===== config.mk =====
export PLATFORM = ihp-sg13g2
export DESIGN_NAME = tetris_move_engine_flat
export DESIGN_NICKNAME = d
export VERILOG_FILES = /design/src/rtl/tetris_pkg.sv /design/src/rtl/tetris_move_engine_if.sv /design/src/rtl/tetris_move_checker.sv /design/src/rtl/tetris_move_engine.sv /design/src/flat_wrapper.sv
export SDC_FILE = /design/constraint.sdc
export NUM_CORES = 1
export LEC_CHECK = 0
export BUFFER_PORTS_ARGS = -buffer_cell sg13g2_buf_4
export CAP_MARGIN = 30
export CELL_PAD_IN_SITES_DETAIL_PLACEMENT = 1
export CELL_PAD_IN_SITES_GLOBAL_PLACEMENT = 2
export CORE_MARGIN = 22
export CORE_UTILIZATION = 35
export CTS_CLUSTER_DIAMETER = 30
export DETAILED_ROUTE_END_ITERATION = 12
export PLACE_DENSITY = 0.82
export SETUP_SLACK_MARGIN = 0.4
export SYNTH_ARGS = -nofsm -noshare
export SYNTH_HDL_FRONTEND = slang
export SYNTH_SLANG_ARGS = --single-unit

===== constraint.sdc =====
create_clock -name clk_i -period 2.5 [get_ports clk_i]
set_clock_uncertainty 0.2 [all_clocks]
set_input_delay 0.375 -clock clk_i [delete_from_list [all_inputs] [get_ports clk_i]]
set_output_delay 0.375 -clock clk_i [all_outputs]
set_load 0.005 [all_outputs]

===== src/rtl/tetris_pkg.sv =====
// Shared Tetris definitions: field geometry, move codes, block descriptor and
// the tetromino rotation table used by the move engine.
package tetris_pkg;

  localparam int FIELD_ROW_CNT       = 20;
  localparam int FIELD_COL_CNT       = 10;
  localparam int EXT_ROW             = FIELD_ROW_CNT + 1;
  localparam int EXT_COL             = FIELD_COL_CNT + 2;
  localparam int TETRIS_COLORS_WIDTH = 4;
  localparam int X_W                 = 4;
  localparam int Y_W                 = 5;

  typedef enum logic [2:0] {
    MOVE_LEFT,
    MOVE_RIGHT,
    MOVE_DOWN,
    MOVE_ROTATE,
    MOVE_APPEAR
  } move_t;

  typedef enum logic [1:0] {
    CHK_IDLE,
    CHK_EVAL,
    CHK_REPORT
  } chk_state_t;

  // data[rotation][row][col]; each rotation is a row-major 4x4 with col 0 as MSB
  typedef logic [0:3][0:3][0:3] block_data_t;

  typedef struct packed {
    block_data_t                    data;
    logic [1:0]                     rotation;
    logic [X_W-1:0]                 x;
    logic [Y_W-1:0]                 y;
    logic [TETRIS_COLORS_WIDTH-1:0] color;
  } block_info_t;

  typedef logic [EXT_ROW-1:0][EXT_COL-1:0] field_t;

  function automatic block_data_t shape_data(input logic [2:0] idx);
    case (idx)
      3'd0:    return {16'h0F00, 16'h2222, 16'h00F0, 16'h4444};
      3'd1:    return {16'h6600, 16'h6600, 16'h6600, 16'h6600};
      3'd2:    return {16'h4E00, 16'h4640, 16'h0E40, 16'h4C40};
      3'd3:    return {16'h6C00, 16'h4620, 16'h06C0, 16'h8C40};
      3'd4:    return {16'hC600, 16'h2640, 16'h0C60, 16'h4C80};
      3'd5:    return {16'h8E00, 16'h6440, 16'h0E20, 16'h44C0};
      default: return {16'h2E00, 16'h4460, 16'h0E80, 16'hC440};
    endcase
  endfunction

  // Colour 0 is empty and 1 is wall, so shapes start at 2
  function automatic block_info_t spawn_block(input logic [15:0] lfsr);
    block_info_t b;
    logic [2:0]  idx;
    idx        = (lfsr[2:0] == 3'd7) ? 3'd0 : lfsr[2:0];
    b.data     = shape_data(idx);
    b.rotation = 2'd0;
    b.x        = X_W'(EXT_COL / 2 - 2);
    b.y        = '0;
    b.color    = {1'b0, idx} + 4'd2;
    return b;
  endfunction

  function automatic logic signed [1:0] move_dx(input move_t m);
    case (m)
      MOVE_LEFT:  return -2'sd1;
      MOVE_RIGHT: return 2'sd1;
      default:    return 2'sd0;
    endcase
  endfunction

  function automatic logic signed [1:0] move_dy(input move_t m);
    return (m == MOVE_DOWN) ? 2'sd1 : 2'sd0;
  endfunction

endpackage


===== src/rtl/tetris_move_engine_if.sv =====
// Bundle between the game FSM (master) and the move engine (slave).
interface tetris_move_engine_if;
  import tetris_pkg::*;

  logic               run_i;
  move_t              req_move_i;
  block_info_t        block_i;
  field_t             field_i;
  logic               done_o;
  logic               can_move_o;
  logic signed [1:0]  move_x_o;
  logic signed [1:0]  move_y_o;
  logic               next_en_i;
  block_info_t        next_block_o;
  logic               sys_srst_i;
  logic               level_changed_i;
  logic               sys_event_o;

  modport master (
    output run_i, req_move_i, block_i, field_i, next_en_i, sys_srst_i, level_changed_i,
    input  done_o, can_move_o, move_x_o, move_y_o, next_block_o, sys_event_o
  );

  modport slave (
    input  run_i, req_move_i, block_i, field_i, next_en_i, sys_srst_i, level_changed_i,
    output done_o, can_move_o, move_x_o, move_y_o, next_block_o, sys_event_o
  );

endinterface


===== src/rtl/tetris_move_checker.sv =====
// Collision check of one requested move: latch, evaluate the 4x4 candidate,
// then report with a one-cycle done pulse two cycles after run.
module tetris_move_checker
  import tetris_pkg::*;
(
  input  logic              clk_i,
  input  logic              rst_i,
  input  logic              run_i,
  input  move_t             req_move_i,
  input  block_info_t       block_i,
  input  field_t            field_i,
  output logic              done_o,
  output logic              can_move_o,
  output logic signed [1:0] move_x_o,
  output logic signed [1:0] move_y_o
);

  localparam int XI = X_W + 1;
  localparam int YI = Y_W + 1;
  localparam logic signed [XI-1:0] COL_LIM = XI'(EXT_COL);
  localparam logic signed [YI-1:0] ROW_LIM = YI'(EXT_ROW);

  chk_state_t state, state_nxt;
  logic       report_c;

  block_data_t       lat_data;
  logic [1:0]        lat_rot;
  logic [X_W-1:0]    lat_x;
  logic [Y_W-1:0]    lat_y;
  field_t            lat_field;
  logic signed [1:0] lat_dx, lat_dy;
  logic              hit_c, hit_q;

  logic signed [XI-1:0] base_col, col;
  logic signed [YI-1:0] base_row, row;

  logic unused_color;
  assign unused_color = ^block_i.color;

  always_ff @(posedge clk_i) begin
    if (rst_i) state <= CHK_IDLE;
    else       state <= state_nxt;
  end

  // A new run always restarts the sequence and cancels a pending report
  always_comb begin
    state_nxt = state;
    report_c  = 1'b0;
    if (run_i) begin
      state_nxt = CHK_EVAL;
    end else begin
      case (state)
        CHK_EVAL:   state_nxt = CHK_REPORT;
        CHK_REPORT: begin
          state_nxt = CHK_IDLE;
          report_c  = 1'b1;
        end
        default:    state_nxt = CHK_IDLE;
      endcase
    end
  end

  assign base_col = $signed({1'b0, lat_x}) + XI'(lat_dx);
  assign base_row = $signed({1'b0, lat_y}) + YI'(lat_dy);

  always_comb begin
    hit_c = 1'b0;
    col   = '0;
    row   = '0;
    for (int r = 0; r < 4; r++) begin
      for (int c = 0; c < 4; c++) begin
        col = base_col + XI'(c);
        row = base_row + YI'(r);
        if (lat_data[lat_rot][r][c]) begin
          if (col[XI-1] || col >= COL_LIM || row[YI-1] || row >= ROW_LIM)
            hit_c = 1'b1;
          else if (lat_field[row[Y_W-1:0]][col[X_W-1:0]])
            hit_c = 1'b1;
        end
      end
    end
  end

  always_ff @(posedge clk_i) begin
    if (rst_i) begin
      lat_data   <= '0;
      lat_rot    <= '0;
      lat_x      <= '0;
      lat_y      <= '0;
      lat_field  <= '0;
      lat_dx     <= '0;
      lat_dy     <= '0;
      hit_q      <= 1'b0;
      done_o     <= 1'b0;
      can_move_o <= 1'b0;
      move_x_o   <= '0;
      move_y_o   <= '0;
    end else begin
      if (run_i) begin
        lat_data  <= block_i.data;
        lat_rot   <= (req_move_i == MOVE_ROTATE) ? block_i.rotation + 2'd1 : block_i.rotation;
        lat_x     <= block_i.x;
        lat_y     <= block_i.y;
        lat_field <= field_i;
        lat_dx    <= move_dx(req_move_i);
        lat_dy    <= move_dy(req_move_i);
      end
      if (state == CHK_EVAL) hit_q <= hit_c;
      done_o <= report_c;
      if (report_c) begin
        can_move_o <= ~hit_q;
        move_x_o   <= lat_dx;
        move_y_o   <= lat_dy;
      end
    end
  end

endmodule


===== src/rtl/tetris_move_engine.sv =====
// Move/timing helper for the game FSM: collision checker, next-block LFSR
// and level-dependent gravity tick.
module tetris_move_engine
  import tetris_pkg::*;
#(
  parameter int          TICK_INIT = 25_000_000,
  parameter int          TICK_STEP = 2_500_000,
  parameter int          TICK_MIN  = 2_500_000,
  parameter logic [15:0] LFSR_SEED = 16'hACE1
) (
  input logic                 clk_i,
  input logic                 rst_i,
  tetris_move_engine_if.slave bus
);

  localparam int CNT_W = $clog2(TICK_INIT + 1);
  localparam logic [CNT_W-1:0] P_INIT  = CNT_W'(TICK_INIT);
  localparam logic [CNT_W-1:0] P_STEP  = CNT_W'(TICK_STEP);
  localparam logic [CNT_W-1:0] P_MIN   = CNT_W'(TICK_MIN);
  localparam logic [CNT_W-1:0] P_SAT   = CNT_W'(TICK_MIN + TICK_STEP);
  localparam logic [CNT_W-1:0] P_ONE   = CNT_W'(1);

  logic [15:0]      lfsr, lfsr_nxt;
  block_info_t      next_block_q;
  logic [CNT_W-1:0] tick_cnt, tick_period;
  logic             tick_q;

  tetris_move_checker u_checker (
    .clk_i      (clk_i),
    .rst_i      (rst_i),
    .run_i      (bus.run_i),
    .req_move_i (bus.req_move_i),
    .block_i    (bus.block_i),
    .field_i    (bus.field_i),
    .done_o     (bus.done_o),
    .can_move_o (bus.can_move_o),
    .move_x_o   (bus.move_x_o),
    .move_y_o   (bus.move_y_o)
  );

  // Right-shifting Galois form of the x^16+x^14+x^13+x^11+1 polynomial
  assign lfsr_nxt = {1'b0, lfsr[15:1]} ^ (lfsr[0] ? 16'hB400 : 16'h0000);

  always_ff @(posedge clk_i) begin
    if (rst_i) begin
      lfsr         <= LFSR_SEED;
      next_block_q <= spawn_block(LFSR_SEED);
    end else if (bus.next_en_i) begin
      lfsr         <= lfsr_nxt;
      next_block_q <= spawn_block(lfsr_nxt);
    end
  end

  assign bus.next_block_o = next_block_q;

  // ">=" keeps the tick alive if a speed-up shrinks the period below the count
  always_ff @(posedge clk_i) begin
    if (rst_i || bus.sys_srst_i) begin
      tick_cnt    <= '0;
      tick_period <= P_INIT;
      tick_q      <= 1'b0;
    end else begin
      if (bus.level_changed_i)
        tick_period <= (tick_period >= P_SAT) ? tick_period - P_STEP : P_MIN;
      if (tick_cnt >= tick_period - P_ONE) begin
        tick_cnt <= '0;
        tick_q   <= 1'b1;
      end else begin
        tick_cnt <= tick_cnt + P_ONE;
        tick_q   <= 1'b0;
      end
    end
  end

  assign bus.sys_event_o = tick_q;

endmodule


===== src/flat_wrapper.sv =====
// flat-port wrapper written by rule: the top's interface ports become plain ports
module tetris_move_engine_flat import tetris_pkg::*;
#(
  parameter int          TICK_INIT = 25_000_000,
  parameter int          TICK_STEP = 2_500_000,
  parameter int          TICK_MIN  = 2_500_000,
  parameter logic [15:0] LFSR_SEED = 16'hACE1
)
  (clk_i, rst_i, bus_run_i, bus_req_move_i, bus_block_i, bus_field_i, bus_next_en_i, bus_sys_srst_i, bus_level_changed_i, bus_done_o, bus_can_move_o, bus_move_x_o, bus_move_y_o, bus_next_block_o, bus_sys_event_o);
  tetris_move_engine_if bus_i ();
  input logic clk_i;
  input logic rst_i;
  input wire logic [$bits(bus_i.run_i)-1:0] bus_run_i;
  input wire logic [$bits(bus_i.req_move_i)-1:0] bus_req_move_i;
  input wire logic [$bits(bus_i.block_i)-1:0] bus_block_i;
  input wire logic [$bits(bus_i.field_i)-1:0] bus_field_i;
  input wire logic [$bits(bus_i.next_en_i)-1:0] bus_next_en_i;
  input wire logic [$bits(bus_i.sys_srst_i)-1:0] bus_sys_srst_i;
  input wire logic [$bits(bus_i.level_changed_i)-1:0] bus_level_changed_i;
  output wire logic [$bits(bus_i.done_o)-1:0] bus_done_o;
  output wire logic [$bits(bus_i.can_move_o)-1:0] bus_can_move_o;
  output wire logic [$bits(bus_i.move_x_o)-1:0] bus_move_x_o;
  output wire logic [$bits(bus_i.move_y_o)-1:0] bus_move_y_o;
  output wire logic [$bits(bus_i.next_block_o)-1:0] bus_next_block_o;
  output wire logic [$bits(bus_i.sys_event_o)-1:0] bus_sys_event_o;
  assign bus_i.run_i = bus_run_i;
  assign bus_i.req_move_i = bus_req_move_i;
  assign bus_i.block_i = bus_block_i;
  assign bus_i.field_i = bus_field_i;
  assign bus_i.next_en_i = bus_next_en_i;
  assign bus_i.sys_srst_i = bus_sys_srst_i;
  assign bus_i.level_changed_i = bus_level_changed_i;
  assign bus_done_o = bus_i.done_o;
  assign bus_can_move_o = bus_i.can_move_o;
  assign bus_move_x_o = bus_i.move_x_o;
  assign bus_move_y_o = bus_i.move_y_o;
  assign bus_next_block_o = bus_i.next_block_o;
  assign bus_sys_event_o = bus_i.sys_event_o;
  tetris_move_engine #(.TICK_INIT(TICK_INIT), .TICK_STEP(TICK_STEP), .TICK_MIN(TICK_MIN), .LFSR_SEED(LFSR_SEED)) u_core (.clk_i(clk_i), .rst_i(rst_i), .bus(bus_i));
endmodule

==> After elaboration in Yosys (flattened, before gate mapping) <==
Index checks and enable logic that the tools add are counted.
{ "classes": {"n_addsub": 13, "magnitude_cmp": 19, "eq_ne": 11, "mux": 103, "bitwise": 3, "n_reduce_logical": 41} }
{ "ops": {"columns": ["op", "n"], "rows": [
  ["$pmux 64 s6", 1],
  ["$bmux 12 s5", 4],
  ["$mux 1", 69],
  ["$bmux 1 s4", 16],
  ["$mux 12", 4],
  ["$mux 16", 3],
  ["$logic_or 1x1->1", 37],
  ["$bmux 16 s2", 1],
  ["$add 25x1->25 const B", 1],
  ["$ge 25x23->1 const B", 1],
  ["$ge 25x25->1", 1],
  ["$mux 25", 1],
  ["$sub 25x1->25 const B", 1],
  ["$sub 25x22->25 const B", 1],
  ["$ge 6x6->1 const B", 4],
  ["$lt 5x6->1 const B", 4],
  ["$ge 5x5->1 const B", 4],
  ["$lt 4x5->1 const B", 4],
  ["$xor 15x16->16", 1],
  ["$add 6x3->6 const B", 2],
  ["$eq 3x2->1 const B", 4],
  ["$add 5x3->5 const B", 2],
  ["$eq 3x3->1 const B", 3],
  ["$add 5x1->6", 1],
  ["other kinds (16)", 20]
]} }
{ "totals": {"regBits": 473, "inputBits": 340, "out_inout_bits": 86, "wordCells": 260} }

==> Depth between registers and ports, before layout <==
Gate-level depths: netlist of run 1.
{ "logic_depth": {"word_depth": 53, "ltp_mapped": 19, "ltp_nobuf": 12} }

==> Hierarchy <==
From an unflattened synthesis of run 1, not the netlist that was laid out.
{ "unflattened": {"hier_cells": 5033, "hier_area_um2": 66892.4} }
{ "modules_own_cells": {"columns": ["module", "n_inst", "cells_per_inst", "area_each_um2", "seq_area_each_um2"], "rows": [
  ["tetris_move_checker", 1, 4290, 56869.9, 16558.2],
  ["tetris_move_engine", 1, 743, 10022.5, 4017.1]
]} }

==> Least setup slack after synthesis of run 1 <==
OpenSTA, ideal clock, no wires.
{ "synth_timing": {"kind": "reg2reg", "start": "register u_core.u_checker.lat_y[0]", "end": "register u_core.u_checker.hit_q", "setup_time_ns": 0.132, "t_arrival_ns": 2.111, "required_ns": 2.168, "path_slack_ns": 0.057, "stages_incl_launch_ff": 17, "path_buffers": 6, "synth_period_minus_slack_ns": 2.443, "cell_sequence": "dfrbpq_1 -> buf_8 -> buf_4 -> xnor2_1 -> buf_4 -> buf_8 -> buf_4 -> buf_4 -> mux4_1 -> a22oi_1 -> nand2b_1 -> mux4_1 -> a22oi_1 -> nand4_1 -> or4_1 -> nor4_2 -> a221oi_1"} }
{ "synth_between": {"elab_chain_cells": 53, "word_cells_on_any_way": 128, "cone_classes": "add/sub: 4; order compare: 4; mux: 88; reduce/logical: 32"} }
{ "synth_rtl": {"columns": ["item", "line_no", "text"], "rows": [
  ["start: declaration", "tetris_move_checker.sv:29", "logic [Y_W-1:0] lat_y;"],
  ["start signal: assignment", "tetris_move_checker.sv:103", "lat_y <= block_i.y;"],
  ["$add 5x1->6 *", "tetris_move_checker.sv:64", "assign base_row = $signed({1'b0, lat_y}) + YI'(lat_dy);"],
  ["$bmux 12 s5", "tetris_move_checker.sv:77", "else if (lat_field[row[Y_W-1:0]][col[X_W-1:0]])"],
  ["$mux 12 (implied by the code)", "tetris_move_checker.sv:77", null],
  ["$bmux 1 s4", "tetris_move_checker.sv:77", null],
  ["$mux 1 (implied by the code)", "tetris_move_checker.sv:77", null],
  ["$mux 1", "tetris_move_checker.sv:77", null],
  ["$mux 1", "tetris_move_checker.sv:75", "if (col[XI-1] || col >= COL_LIM || row[YI-1] || row >= ROW_LIM)"],
  ["$mux 1", "tetris_move_checker.sv:74", "if (lat_data[lat_rot][r][c]) begin"],
  ["(+37 left out)", null, null],
  ["$mux 1", "tetris_move_checker.sv:75", null],
  ["$mux 1", "tetris_move_checker.sv:74", null],
  ["$mux 1", "tetris_move_checker.sv:77", null],
  ["$mux 1", "tetris_move_checker.sv:75", null],
  ["$mux 1", "tetris_move_checker.sv:74", null],
  ["$mux 1", "tetris_move_checker.sv:77", null],
  ["$mux 1", "tetris_move_checker.sv:75", null],
  ["$mux 1 *", "tetris_move_checker.sv:74", null],
  ["end signal: assignment", "tetris_move_checker.sv:108", "if (state == CHK_EVAL) hit_q <= hit_c;"],
  ["end: declaration", "tetris_move_checker.sv:32", "logic hit_c, hit_q;"]
]} }
Every way passes the cells marked *; elsewhere a longest branch is shown, timed or not. The select of a mux whose other input is x is not followed.
A chain may end at the register's enable or synchronous reset.

==> Worst setup path after layout of run 1 <==
{ "layout_timing": {"start": "register u_core.u_checker.lat_dy[0]", "end": "register u_core.u_checker.hit_q"} }
{ "layout_between": {"elab_chain_cells": 53, "word_cells_on_any_way": 128, "cone_classes": "add/sub: 4; order compare: 4; mux: 88; reduce/logical: 32"} }
{ "layout_rtl": {"columns": ["item", "line_no", "text"], "rows": [
  ["start: declaration", "tetris_move_checker.sv:31", "logic signed [1:0] lat_dx, lat_dy;"],
  ["start signal: assignment", "tetris_move_checker.sv:106", "lat_dy <= move_dy(req_move_i);"],
  ["$add 5x1->6 *", "tetris_move_checker.sv:64", null],
  ["$bmux 12 s5", "tetris_move_checker.sv:77", null],
  ["$mux 12 (implied by the code)", "tetris_move_checker.sv:77", null],
  ["$bmux 1 s4", "tetris_move_checker.sv:77", null],
  ["$mux 1 (implied by the code)", "tetris_move_checker.sv:77", null],
  ["$mux 1", "tetris_move_checker.sv:77", null],
  ["$mux 1", "tetris_move_checker.sv:75", null],
  ["$mux 1", "tetris_move_checker.sv:74", null],
  ["(+37 left out)", null, null],
  ["$mux 1", "tetris_move_checker.sv:75", null],
  ["$mux 1", "tetris_move_checker.sv:74", null],
  ["$mux 1", "tetris_move_checker.sv:77", null],
  ["$mux 1", "tetris_move_checker.sv:75", null],
  ["$mux 1", "tetris_move_checker.sv:74", null],
  ["$mux 1", "tetris_move_checker.sv:77", null],
  ["$mux 1", "tetris_move_checker.sv:75", null],
  ["$mux 1 *", "tetris_move_checker.sv:74", null]
]} }
Marks and branches as above.

==> flow_summary.yaml, run 1 <==
run_status:
  run_status: "complete, but fails checks"
  failed_checks: "fanout limit, setup timing"
layout:
  antenna_cells_inserted: 0
  finalNetCount: 7257
  areaGrowthSynthToFinish_pct: 48.3
  postLayoutCellArea_um2: 95900
  fillerInstances: 12900
  drive_above_1_share_pct: 18.0
critical_path:
  r2r.worst_path.cells: 17
  r2r_end: "u_core.u_checker.hit_q$_SDFFE_PP0P_"
  end_kind: "flop"
  critical_path_required_ps: 2580
  critical-path-max-stage-delay_ps: 270
  timing.critical_path.from_type: "flop"
  path_cells: "buf_8 > buf_1 > and2_2 > buf_2 > xnor2_1 > buf_8 > buf_1 > mux4_1 > a221oi_1 > o21ai_1 > and2_1 > mux2_1 > a22oi_1 > nand4_1 > or4_1 > nor4_2 > a221oi_1"
  critical_path.reg2reg.startpoint: "u_core.u_checker.lat_dy[0]$_SDFFE_PP0P_"
  cp_max_fo: 8
  timing.critical_path.max_delay_family: "simple AND/OR/NAND/NOR gates"
  critical_path.slowest_cell: "sg13g2_or4_1"
  crit_buf_inv: 5
  cp_data_arrival_time_ps: 3160
  rrSetupSlack_ps: -580
  critical_path_class: "reg2reg"
die:
  die_height_um: 474
  design.portCount: 426
  rows: 113
  dieArea_um2: 225000
  die_w_um: 474
  n_tap_cell: 0
  floorplan.core_area_um2: 183000
  floorplan.initialDensity_pct: 35.3
routing:
  routedWlPerCell_um: 42.4
  detail_route.drc_violations: 0
  route.vias.total: 47000
  vias_per_cell: 6.71
  detail_route.first_pass.iterations: 5
  first_iter_violations: 4753
  detail_route_antenna_nets: 0
  drt_wl_total_um: 297000
hold_path:
  hp-start: "bus_block_i[70]"
  min_to: "u_core.u_checker.lat_data[55]$_SDFFE_PP0P_"
  worstHoldPathCells: 3
  worst_hold_path_type: "in2reg"
power_and_ir_drop:
  switching_share_pct: 23.1
  total_power_w: 0.0305
  pwr-share-clk_pct: 51.9
  power.switching_w: 0.00704
  ir_drop_worst_case_vdd_uv: 7620
  power.share.combinational_pct: 16.1
  p_per_area_nw_per_um2: 318
  cellLeakagePower_nw: 5510
  seq_power_share_pct: 32.0
  power_report.internal_total_w: 0.0235
synth:
  synth.top_cells.by_count: "907 x sg13g2_nand2_1, 552 x sg13g2_a21oi_1, 532 x sg13g2_buf_1"
  ys_ff_latch: 420
  yosysTopAreaCell: "sg13g2_dfrbpq_1"
  synth_top_area_share_pct: 31.8
  synth.lib_cells_used.distinct: 42
  yosys_most_used_dff: "sg13g2_dfrbpq_1"
  avgSynthCellArea_um2: 13.4
  post-synth-top-count-cell: "sg13g2_nand2_1"
  synth-seq-area-share_pct: 31.8
  yosys-top-cells-area: "sg13g2_dfrbpq_1 32%, sg13g2_nand2_1 10%, sg13g2_a21oi_1 7.7%"
  yosysWarnings: 1
  mappedNetlistArea_um2: 64700
  instance_count_of_the_mapped_netlist: 4843
sta:
  period_needed_ps: 3080
  finalHoldViolations: 0
  max_slew.worst_pin.slew_ps: 540
  fanout_violations: 1
  timing.fmax_mhz: 325
  final_max_slew_viol_count: 0
  fin_setup_tns_ps: -2300
  fin_worst_hold_slack_ps: 62.6
  setup_repair_after_global_routing_missed_its_margin: "yes"
  post-route-period-util_pct: 123
  report.final.setup_viol: 27
  layout_setup_ws_ps: -579
  max_slew_margin_pct: 78.5
global_routing:
  global_route.overflow_total: 0
  antenna_found_initial: 0
  grtUsageTotal_pct: 16.6
  first_global_vias: 46100
  grt_start_max_net_pins: 17
  grt_pass1_wl_um: 409000
clock_tree:
  cts_tree: "built"
  cts-root-to-sink-buffers: 4
  clk_transition_reported_paths_ps: 20
  cts_root_buffer: "sg13g2_buf_16"
  clock_sink_count: 420
  numCtsBuffers: 182
  htreeDepth: 5
  clock_latency_ps: 420
placement:
  place.port_buffers: 375
  post-dp-hpwl_um: 224000
  routability_cong: 0.718
  detailed_place.area_um2: 78800
job:
  cap_violations: 0
cell families after synthesis:
| kind of cell | synth area share, % |
|---|---|
| buf+inv | 12.5 |
| simple gates | 24.2 |
| mux | 8.97 |
| other cells | 0.0224 |
| xor+xnor | 1.37 |
| flops | 31.8 |
| compound gates | 21.1 |
layout make-up:
class / count / area (µm²) / share of cell area [%]
Clock buffer: 213 / 9140 / 9.53
Clock inverter: 63 / 394 / 0.410
Inverter: 114 / 626 / 0.653
Multi-Input combinational cell: 3509 / 36400 / 37.9
Sequential cell: 420 / 20600 / 21.5
Tie cell: 466 / 3380 / 3.53
Timing Repair Buffer: 2224 / 25400 / 26.5
layout by cell type (no fill, tap or decap), types with 233 or more instances in the layout:
cell and count:
sg13g2_dfrbpq_1 411, sg13g2_tiehi 423, sg13g2_dlygate4sd3_1 332, sg13g2_buf_2 297, sg13g2_nor2_1 233, sg13g2_buf_1 995
sg13g2_a21oi_1 540, sg13g2_buf_4 476, sg13g2_nand2_1 898, sg13g2_o21ai_1 344
per-layer routing:
metal | vias up | track usage, % | routed length (µm)
Metal2 | 22500 | 38.7 | 133000
Metal5 | - | 0.759 | 5550
Metal4 | 315 | 3.02 | 33300
Metal1 | 20800 | - | -
Metal3 | 3329 | 25.4 | 125000
power by group through the flow:
stage	clock network [W]	registers [W]	logic, W
after floorplan	0	0.00954	0.00238
after global placement	0	0.00977	0.00407
after detailed placement	0	0.00978	0.00413
after CTS	0.0156	0.00973	0.00460
after global routing	0.0162	0.00977	0.00514
final	0.0158	0.00975	0.00492
through the flow:
step           util [%]  std cells  worst slack, ps
6_report           52.3       7009             -579
5_1_grt            52.3       7009             -607
4_1_cts            51.9       6969             -386
3_5_place_dp       43.0       6275             -756
3_3_place_gp       42.9       6274             -724
2_1_floorplan         -       5307              151
worst register-to-register path, stage delays in order, from the launching register on:
cell and delay, ps:
sg13g2_dfrbpq_2 230, sg13g2_buf_8 110, sg13g2_buf_1 90, sg13g2_and2_2 140, sg13g2_buf_2 110, sg13g2_xnor2_1 140, sg13g2_buf_8 140, sg13g2_buf_1 120
sg13g2_mux4_1 220, sg13g2_a221oi_1 220, sg13g2_o21ai_1 170, sg13g2_and2_1 130, sg13g2_mux2_1 120, sg13g2_a22oi_1 100, sg13g2_nand4_1 220, sg13g2_or4_1 270
sg13g2_nor4_2 150, sg13g2_a221oi_1 90
registers in the layout, summed over array words and instances (netlist names):
signal                       cells
u_core.u_checker.lat_field     252
u_core.u_checker.lat_data       64
u_core.tick_cnt                 25
u_core.bus.next_block_o         20
u_core.tick_period              20
u_core.lfsr                     16
u_core.u_checker.lat_y           5
u_core.u_checker.lat_x           4
u_core.u_checker.lat_dx          2
u_core.u_checker.lat_rot         2
u_core.u_checker.move_x_o        2
u_core.u_checker.state           2
u_core.bus.sys_event_o           1
u_core.u_checker.can_move_o      1
u_core.u_checker.done_o          1
u_core.u_checker.hit_q           1
u_core.u_checker.lat_dy          1
u_core.u_checker.move_y_o        1
worst max path at each step:
stage,from,to,slack [ps],cells past startpoint
2_1_floorplan,u_core.u_checker.lat_y[2]$_SDFFE_PP0P_,u_core.u_checker.hit_q$_SDFFE_PP0P_,150,18
5_1_grt,u_core.u_checker.lat_y[0]$_SDFFE_PP0P_,u_core.u_checker.hit_q$_SDFFE_PP0P_,-610,19
4_1_cts,u_core.u_checker.lat_y[0]$_SDFFE_PP0P_,u_core.u_checker.hit_q$_SDFFE_PP0P_,-390,16
3_3_place_gp,u_core.u_checker.lat_y[0]$_SDFFE_PP0P_,u_core.u_checker.hit_q$_SDFFE_PP0P_,-720,15
6_report,u_core.u_checker.lat_dy[0]$_SDFFE_PP0P_,u_core.u_checker.hit_q$_SDFFE_PP0P_,-580,17
3_5_place_dp,u_core.u_checker.lat_y[2]$_SDFFE_PP0P_,u_core.u_checker.hit_q$_SDFFE_PP0P_,-760,18
timing repair:
action / 4_1_cts / 5_1_grt
endpoints found under the setup margin: 36 / 47
pin swaps: 75 / 68
resized for setup: 124 / 80
setup buffers: 86 / 40
hold buffers: 332 / 0
endpoints found under the hold margin: 334 / 0
(Power assumes the default switching activity.)
==> run 2: changes to the inputs <==
Settings changed: ABC_AREA from default to 1, CORE_UTILIZATION 35 to 32, PLACE_DENSITY 0.82 to 0.8, SKIP_CTS_REPAIR_TIMING from default to 1.
==> flow_summary.yaml, run 2 <==
run_status:
  run_status: "complete, but fails checks"
  failed_checks: "fanout limit, setup timing"
placement:
  place.port_buffers: 375
  dp_cells: 5652
  detailed_place.area_um2: 65800
  routability_cong: 0.556
  post-dp-hpwl_um: 150000
die:
  rows: 107
  dieArea_um2: 202000
  floorplan.initialDensity_pct: 32.1
  n_tap_cell: 0
  design.portCount: 426
  die_height_um: 449
  die_w_um: 449
  floorplan.core_area_um2: 164000
synth:
  yosysTopAreaCell: "sg13g2_dfrbpq_1"
  post_synth_and_or_nand_nor_area_fraction_pct: 32.6
  synth.top_cells.by_count: "1370 x sg13g2_nand2_1, 659 x sg13g2_o21ai_1, 420 x sg13g2_dfrbpq_1"
  post-synth-top-count-cell: "sg13g2_nand2_1"
  synth-seq-area-share_pct: 39.1
  yosys-top-cells-area: "sg13g2_dfrbpq_1 39%, sg13g2_nand2_1 19%, sg13g2_o21ai_1 11%"
  muxShareOfSynthArea_pct: 0
  yosysWarnings: 1
  avgSynthCellArea_um2: 12.0
  ys_ff_latch: 420
  synth_compound_gate_area_share_pct: 15.4
  synth-xor-area-share_pct: 1.74
  synth_comb_area_leader: "simple AND/OR/NAND/NOR gates"
  synth.lib_cells_used.distinct: 34
  mappedNetlistArea_um2: 52600
  synth_top_area_share_pct: 39.1
  instance_count_of_the_mapped_netlist: 4376
  yosys_most_used_dff: "sg13g2_dfrbpq_1"
routing:
  detail_route.first_pass.iterations: 5
  first_iter_violations: 1815
  drt_wl_total_um: 193000
  detail_route_antenna_nets: 0
  route.vias.total: 34200
  detail_route.drc_violations: 0
  metal3WireLength_um: 87500
  metal2_routed_wirelength_after_detailed_routing_um: 99500
  routedWlPerCell_um: 30.3
  wl_metal4_um: 5640
  vias_per_cell: 5.37
sta:
  timing.fmax_mhz: 363
  layout_setup_ws_ps: -253
  setup_repair_after_global_routing_missed_its_margin: "yes"
  final_max_slew_viol_count: 0
  max_slew.worst_pin.slew_ps: 432
  report.final.setup_viol: 4
  post-route-period-util_pct: 110
  fanout_violations: 1
  finalHoldViolations: 0
  period_needed_ps: 2750
  fin_worst_hold_slack_ps: 57.4
  max_slew_margin_pct: 82.8
clock_tree:
  cts_root_buffer: "sg13g2_buf_16"
  clk_transition_reported_paths_ps: 20
  htreeDepth: 5
  numCtsBuffers: 185
  clock_sink_count: 420
  cts-root-to-sink-buffers: 4
  clock_latency_ps: 410
  cts_tree: "built"
critical_path:
  critical_path.slowest_cell: "sg13g2_dfrbpq_2"
  timing.critical_path.max_delay_family: "simple AND/OR/NAND/NOR gates"
  cp_data_arrival_time_ps: 2840
  end_kind: "flop"
  crit_cells: 26
  critical_path_required_ps: 2590
  critical-path-max-stage-delay_ps: 210
  r2r.worst_path.cells: 26
  r2r_end: "u_core.u_checker.hit_q$_SDFFE_PP0P_"
  critical_path_class: "reg2reg"
  rrSetupSlack_ps: -250
  crit_buf_inv: 6
  timing.critical_path.to: "u_core.u_checker.hit_q$_SDFFE_PP0P_"
  cp_max_fo: 8
  critical_path.reg2reg.startpoint: "u_core.u_checker.lat_y[0]$_SDFFE_PP0P_"
  timing.critical_path.from: "u_core.u_checker.lat_y[0]$_SDFFE_PP0P_"
  crit_top_cell: "sg13g2_nand2_1"
  timing.critical_path.from_type: "flop"
layout:
  postLayoutCellArea_um2: 82800
  layout_commonest_cell: "sg13g2_nand2_1"
  biggestRegsByFlops: "u_core.u_checker.lat_field (252), u_core.u_checker.lat_data (64), u_core.tick_cnt (25)"
  drive_above_1_share_pct: 18.5
  layoutNonFillerInstCount: 6368
  largest_register_ffs: 252
  mostFrequentLayoutCells: "1273 x sg13g2_nand2_1, 659 x sg13g2_o21ai_1, 590 x sg13g2_buf_1"
  areaGrowthSynthToFinish_pct: 57.5
  finalNetCount: 6611
  top_register: "u_core.u_checker.lat_field"
  antenna_cells_inserted: 0
global_routing:
  grtUsageTotal_pct: 11.4
  antenna_found_initial: 0
  first_global_vias: 34500
  global_route.overflow_total: 0
  grt_pass1_wl_um: 261000
  grt_start_max_net_pins: 17
power_and_ir_drop:
  p_per_area_nw_per_um2: 359
  cellLeakagePower_nw: 5090
  ir_drop_worst_case_vdd_uv: 39800
hold_path:
  worst_hold_path_type: "in2reg"
job:
  cap_violations: 0
-- run 2: changes by cell type after synthesis, sizes merged, moves of 101 or more --
cell and delta:
buf -421, a21oi -365, a221oi -142, nand3 +298
o21ai +315, and2 -101, inv +323, mux2 -137
a22oi -192, nand2 +475
-- run 2: through the flow --
stage | TNS (ps) | total power [W] | setup WS [ps] | utilization [%]
floorplan | 0 | 0.0116 | 65.1 | -
global placement | -321 | 0.0135 | -321 | 40.1
detailed placement | -352 | 0.0135 | -352 | 40.1
CTS | -352 | 0.0291 | -352 | 46.0
global route | -3890 | 0.0307 | -359 | 50.6
finish | -828 | 0.0298 | -253 | 50.6
-- run 2: worst reg2reg max path, stage by stage, from the launching register on --
cell	delay, ps
sg13g2_dfrbpq_2	210
sg13g2_xnor2_1	130
sg13g2_buf_8	150
sg13g2_buf_16	110
sg13g2_nand3_1	120
sg13g2_nand2_2	110
sg13g2_buf_8	110
sg13g2_buf_8	90
sg13g2_buf_8	80
sg13g2_nand2_1	50
sg13g2_nand3_1	80
sg13g2_nand2_1	80
sg13g2_nor2_1	80
sg13g2_nor2_1	40
sg13g2_nand2_1	90
sg13g2_nand3_1	150
sg13g2_buf_1	110
sg13g2_nand3_1	40
sg13g2_nand2_1	60
sg13g2_a21oi_1	80
sg13g2_nand2_1	70
sg13g2_nand2_1	50
sg13g2_nand3_1	120
sg13g2_nor2_2	70
sg13g2_nand2_2	60
sg13g2_nor2_2	60
sg13g2_nor2b_1	30
-- run 2: area by class of cell --
cell class,instances,area [µm²]
Fill cell,11900,81000
Multi-Input combinational cell,3140,26700
Sequential cell,420,20600
Timing Repair Buffer,1621,20200
Clock buffer,208,9080
Tie cell,466,3380
Inverter,437,2430
Clock inverter,76,492
-- run 2: worst min path at each step --
stage / slack [ps] / depth (start not counted) / end / start
3_3_place_gp: 80 / 2 / u_core.lfsr[4]$_SDFFE_PP0P_ / u_core.lfsr[5]$_SDFFE_PP1P_
4_1_cts: -190 / 3 / u_core.u_checker.lat_field[214]$_SDFFE_PP0P_ / bus_field_i[214]
2_1_floorplan: 70 / 1 / u_core.tick_cnt[0]$_SDFF_PP0_ / u_core.tick_cnt[0]$_SDFF_PP0_
3_5_place_dp: 90 / 2 / u_core.u_checker.can_move_o$_SDFFE_PP0P_ / u_core.u_checker.can_move_o$_SDFFE_PP0P_
5_1_grt: 1 / 4 / u_core.u_checker.lat_rot[1]$_SDFFE_PP0P_ / bus_block_i[14]
6_report: 60 / 3 / u_core.u_checker.lat_field[153]$_SDFFE_PP0P_ / bus_field_i[153]
-- run 2: cell families after synthesis --
group / count (synthesis)
simple gates: 2193
compound gates: 884
buf+inv: 814
flops: 420
xor+xnor: 63
other cells: 2
-- run 2: power by group --
group,switching (W),total (W),internal (W)
sequential,0.000165,0.00965,0.00949
clock,0.00386,0.0156,0.0117
combinational,0.00257,0.00455,0.00198
total,0.00660,0.0298,0.0232
-- run 2: per-layer routing --
metal	vias up	global-route usage, %	part of all wire [%]
Metal5	-	0.0453	0.12
Metal4	8	0.00621	2.9
Metal3	618	19.7	45
Metal2	15900	26.5	52
Metal1	17700	-	-
==> run 3: changes to the inputs <==
Settings changed: BUFFER_PORTS_ARGS -buffer_cell sg13g2_buf_4 to -buffer_cell sg13g2_buf_2.
==> flow_summary.yaml, run 3 (synthesis results as in run 2) <==
global_routing:
  gr_layer_usage_metal3_pct: 19.2
  antenna_found_initial: 1
  grt_start_max_net_pins: 17
  grt_pass1_wl_um: 256000
  first_global_vias: 33900
  metal2_usage_pct: 26.0
  grt_most_used_layer: "Metal2"
  grt_use_metal4_pct: 0.137
  global_route.overflow_total: 0
  grtUsageTotal_pct: 11.2
die:
  die_w_um: 449
  floorplan.initialDensity_pct: 32.1
  design.portCount: 426
  n_tap_cell: 0
  rows: 107
  die_height_um: 449
  dieArea_um2: 202000
  floorplan.core_area_um2: 164000
layout:
  largest_register_ffs: 252
  layoutNonFillerInstCount: 6313
  biggestRegsByFlops: "u_core.u_checker.lat_field (252), u_core.u_checker.lat_data (64), u_core.tick_cnt (25)"
  drive_above_1_share_pct: 17.8
  antenna_cells_inserted: 0
  finalNetCount: 6550
  mostFrequentLayoutCells: "1295 x sg13g2_nand2_1, 659 x sg13g2_o21ai_1, 528 x sg13g2_buf_1"
  layout_commonest_cell: "sg13g2_nand2_1"
  areaGrowthSynthToFinish_pct: 53.8
  final_core_utilization_pct: 49.3
  postLayoutCellArea_um2: 80800
  top_register: "u_core.u_checker.lat_field"
critical_path:
  cp_data_arrival_time_ps: 2790
  r2r_end: "u_core.u_checker.hit_q$_SDFFE_PP0P_"
  rrSetupSlack_ps: -160
  r2r.worst_path.cells: 27
  critical_path.reg2reg.startpoint: "u_core.u_checker.lat_y[0]$_SDFFE_PP0P_"
  end_kind: "flop"
  cp_max_fo: 8
  critical_path_required_ps: 2620
  timing.critical_path.from_type: "flop"
  critical_path_class: "reg2reg"
power_and_ir_drop:
  power.switching_w: 0.00676
  switching_share_pct: 22.0
  ir_drop_worst_case_vdd_uv: 20800
  cellLeakagePower_nw: 5190
  pwr-share-clk_pct: 54.5
  power_report.internal_total_w: 0.0239
  p_per_area_nw_per_um2: 380
  seq_power_share_pct: 31.4
  power.share.combinational_pct: 14.1
sta:
  period_needed_ps: 2660
  finalHoldViolations: 0
  timing.fmax_mhz: 376
  max_slew_margin_pct: 81.7
  post-route-period-util_pct: 107
  report.final.setup_viol: 1
  layout_setup_ws_ps: -163
  final_max_slew_viol_count: 0
  fanout_violations: 1
  setup_repair_after_global_routing_missed_its_margin: "yes"
  max_slew.worst_pin.slew_ps: 459
placement:
  routability_cong: 0.557
  detailed_place.area_um2: 63600
  preCtsSetupSlack_ps: -472
  dp_cells: 5594
  post-dp-hpwl_um: 147000
  place.port_buffers: 375
routing:
  detail_route_antenna_nets: 0
  route.vias.total: 34200
  detail_route.drc_violations: 0
  vias_per_cell: 5.41
  routedWlPerCell_um: 30.2
  detail_route.first_pass.iterations: 5
  first_iter_violations: 1937
  drt_wl_total_um: 190000
clock_tree:
  numCtsBuffers: 199
  clk_transition_reported_paths_ps: 20
  clock_latency_ps: 440
  htreeDepth: 5
  cts_tree: "built"
  clock_sink_count: 420
  cts-root-to-sink-buffers: 4
  cts_root_buffer: "sg13g2_buf_16"
job:
  cap_violations: 0
run_status:
  failed_checks: "fanout limit, setup timing"
  run_status: "complete, but fails checks"
hold_path:
  min_to: "u_core.u_checker.move_y_o[0]$_SDFFE_PP0P_"
  hp-start: "u_core.u_checker.move_y_o[0]$_SDFFE_PP0P_"
  worstHoldPathCells: 2
  worst_hold_path_type: "reg2reg"
-- run 3: cell count changes in the layout (fill, tap and decap cells not counted), sizes merged --
cell and change:
buf -67, dlygate4sd3 +7, inv +5
-- run 3: layout make-up --
cell class / count / area (µm²)
Inverter: 437 / 2430
Timing Repair Buffer: 1546 / 17600
Sequential cell: 420 / 20600
Fill cell: 11900 / 83000
Tie cell: 466 / 3380
Clock inverter: 81 / 521
Multi-Input combinational cell: 3140 / 26600
Clock buffer: 223 / 9820
-- run 3: how the worst max path moves through the flow --
stage	to	startpoint	slack (ps)
detailed placement	u_core.u_checker.hit_q$_SDFFE_PP0P_	u_core.u_checker.lat_dy[0]$_SDFFE_PP0P_	-470
CTS	u_core.u_checker.hit_q$_SDFFE_PP0P_	u_core.u_checker.lat_dy[0]$_SDFFE_PP0P_	-450
global placement	u_core.u_checker.hit_q$_SDFFE_PP0P_	u_core.u_checker.lat_dy[0]$_SDFFE_PP0P_	-340
floorplan	u_core.tick_cnt[14]$_SDFF_PP0_	u_core.tick_period[5]$_SDFFE_PP0P_	70
global route	u_core.u_checker.hit_q$_SDFFE_PP0P_	u_core.u_checker.lat_y[0]$_SDFFE_PP0P_	-170
finish	u_core.u_checker.hit_q$_SDFFE_PP0P_	u_core.u_checker.lat_y[0]$_SDFFE_PP0P_	-160
-- run 3: power groups by stage --
stage | sequential (W) | clock, W | combinational, W
3_5_place_dp | 0.00969 | 0 | 0.00369
3_3_place_gp | 0.00969 | 0 | 0.00363
5_1_grt | 0.00967 | 0.0172 | 0.00471
6_report | 0.00964 | 0.0167 | 0.00431
2_1_floorplan | 0.00962 | 0 | 0.00200
4_1_cts | 0.00964 | 0.0167 | 0.00372
-- run 3: per-stage QoR --
stage	total power [W]	hold slack [ps]	TNS, ps
floorplan	0.0116	66.6	0
global placement	0.0133	79.8	-337
detailed placement	0.0134	81.6	-472
CTS	0.0301	-191	-461
global route	0.0316	63.2	-3410
finish	0.0307	86.2	-163
-- run 3: routing by layer --
layer / vias up / wire [µm]
Metal1: 17600 / -
Metal2: 15800 / 97700
Metal3: 735 / 86000
Metal4: 5 / 6740
Metal5: - / 21
-- run 3: critical path, stage by stage (launching register included) --
cell and delay (ps):
sg13g2_dfrbpq_2 210, sg13g2_xnor2_1 130, sg13g2_buf_8 100, sg13g2_buf_8 100
sg13g2_buf_16 90, sg13g2_buf_2 110, sg13g2_buf_1 90, sg13g2_nand2_1 60
sg13g2_a21oi_1 150, sg13g2_o21ai_1 200, sg13g2_nand2_1 90, sg13g2_nand3_1 50
sg13g2_buf_4 110, sg13g2_nand3_1 110, sg13g2_nand2_2 70, sg13g2_nor2_2 50
sg13g2_nor2_2 80, sg13g2_nand2_2 70, sg13g2_nand2_2 40, sg13g2_nand2_2 60
sg13g2_nand2_2 50, sg13g2_nand2_2 60, sg13g2_nor2_2 50, sg13g2_nand2_2 50
sg13g2_nor2_2 60, sg13g2_nand2_2 60, sg13g2_nor2_2 60, sg13g2_nor2b_1 30
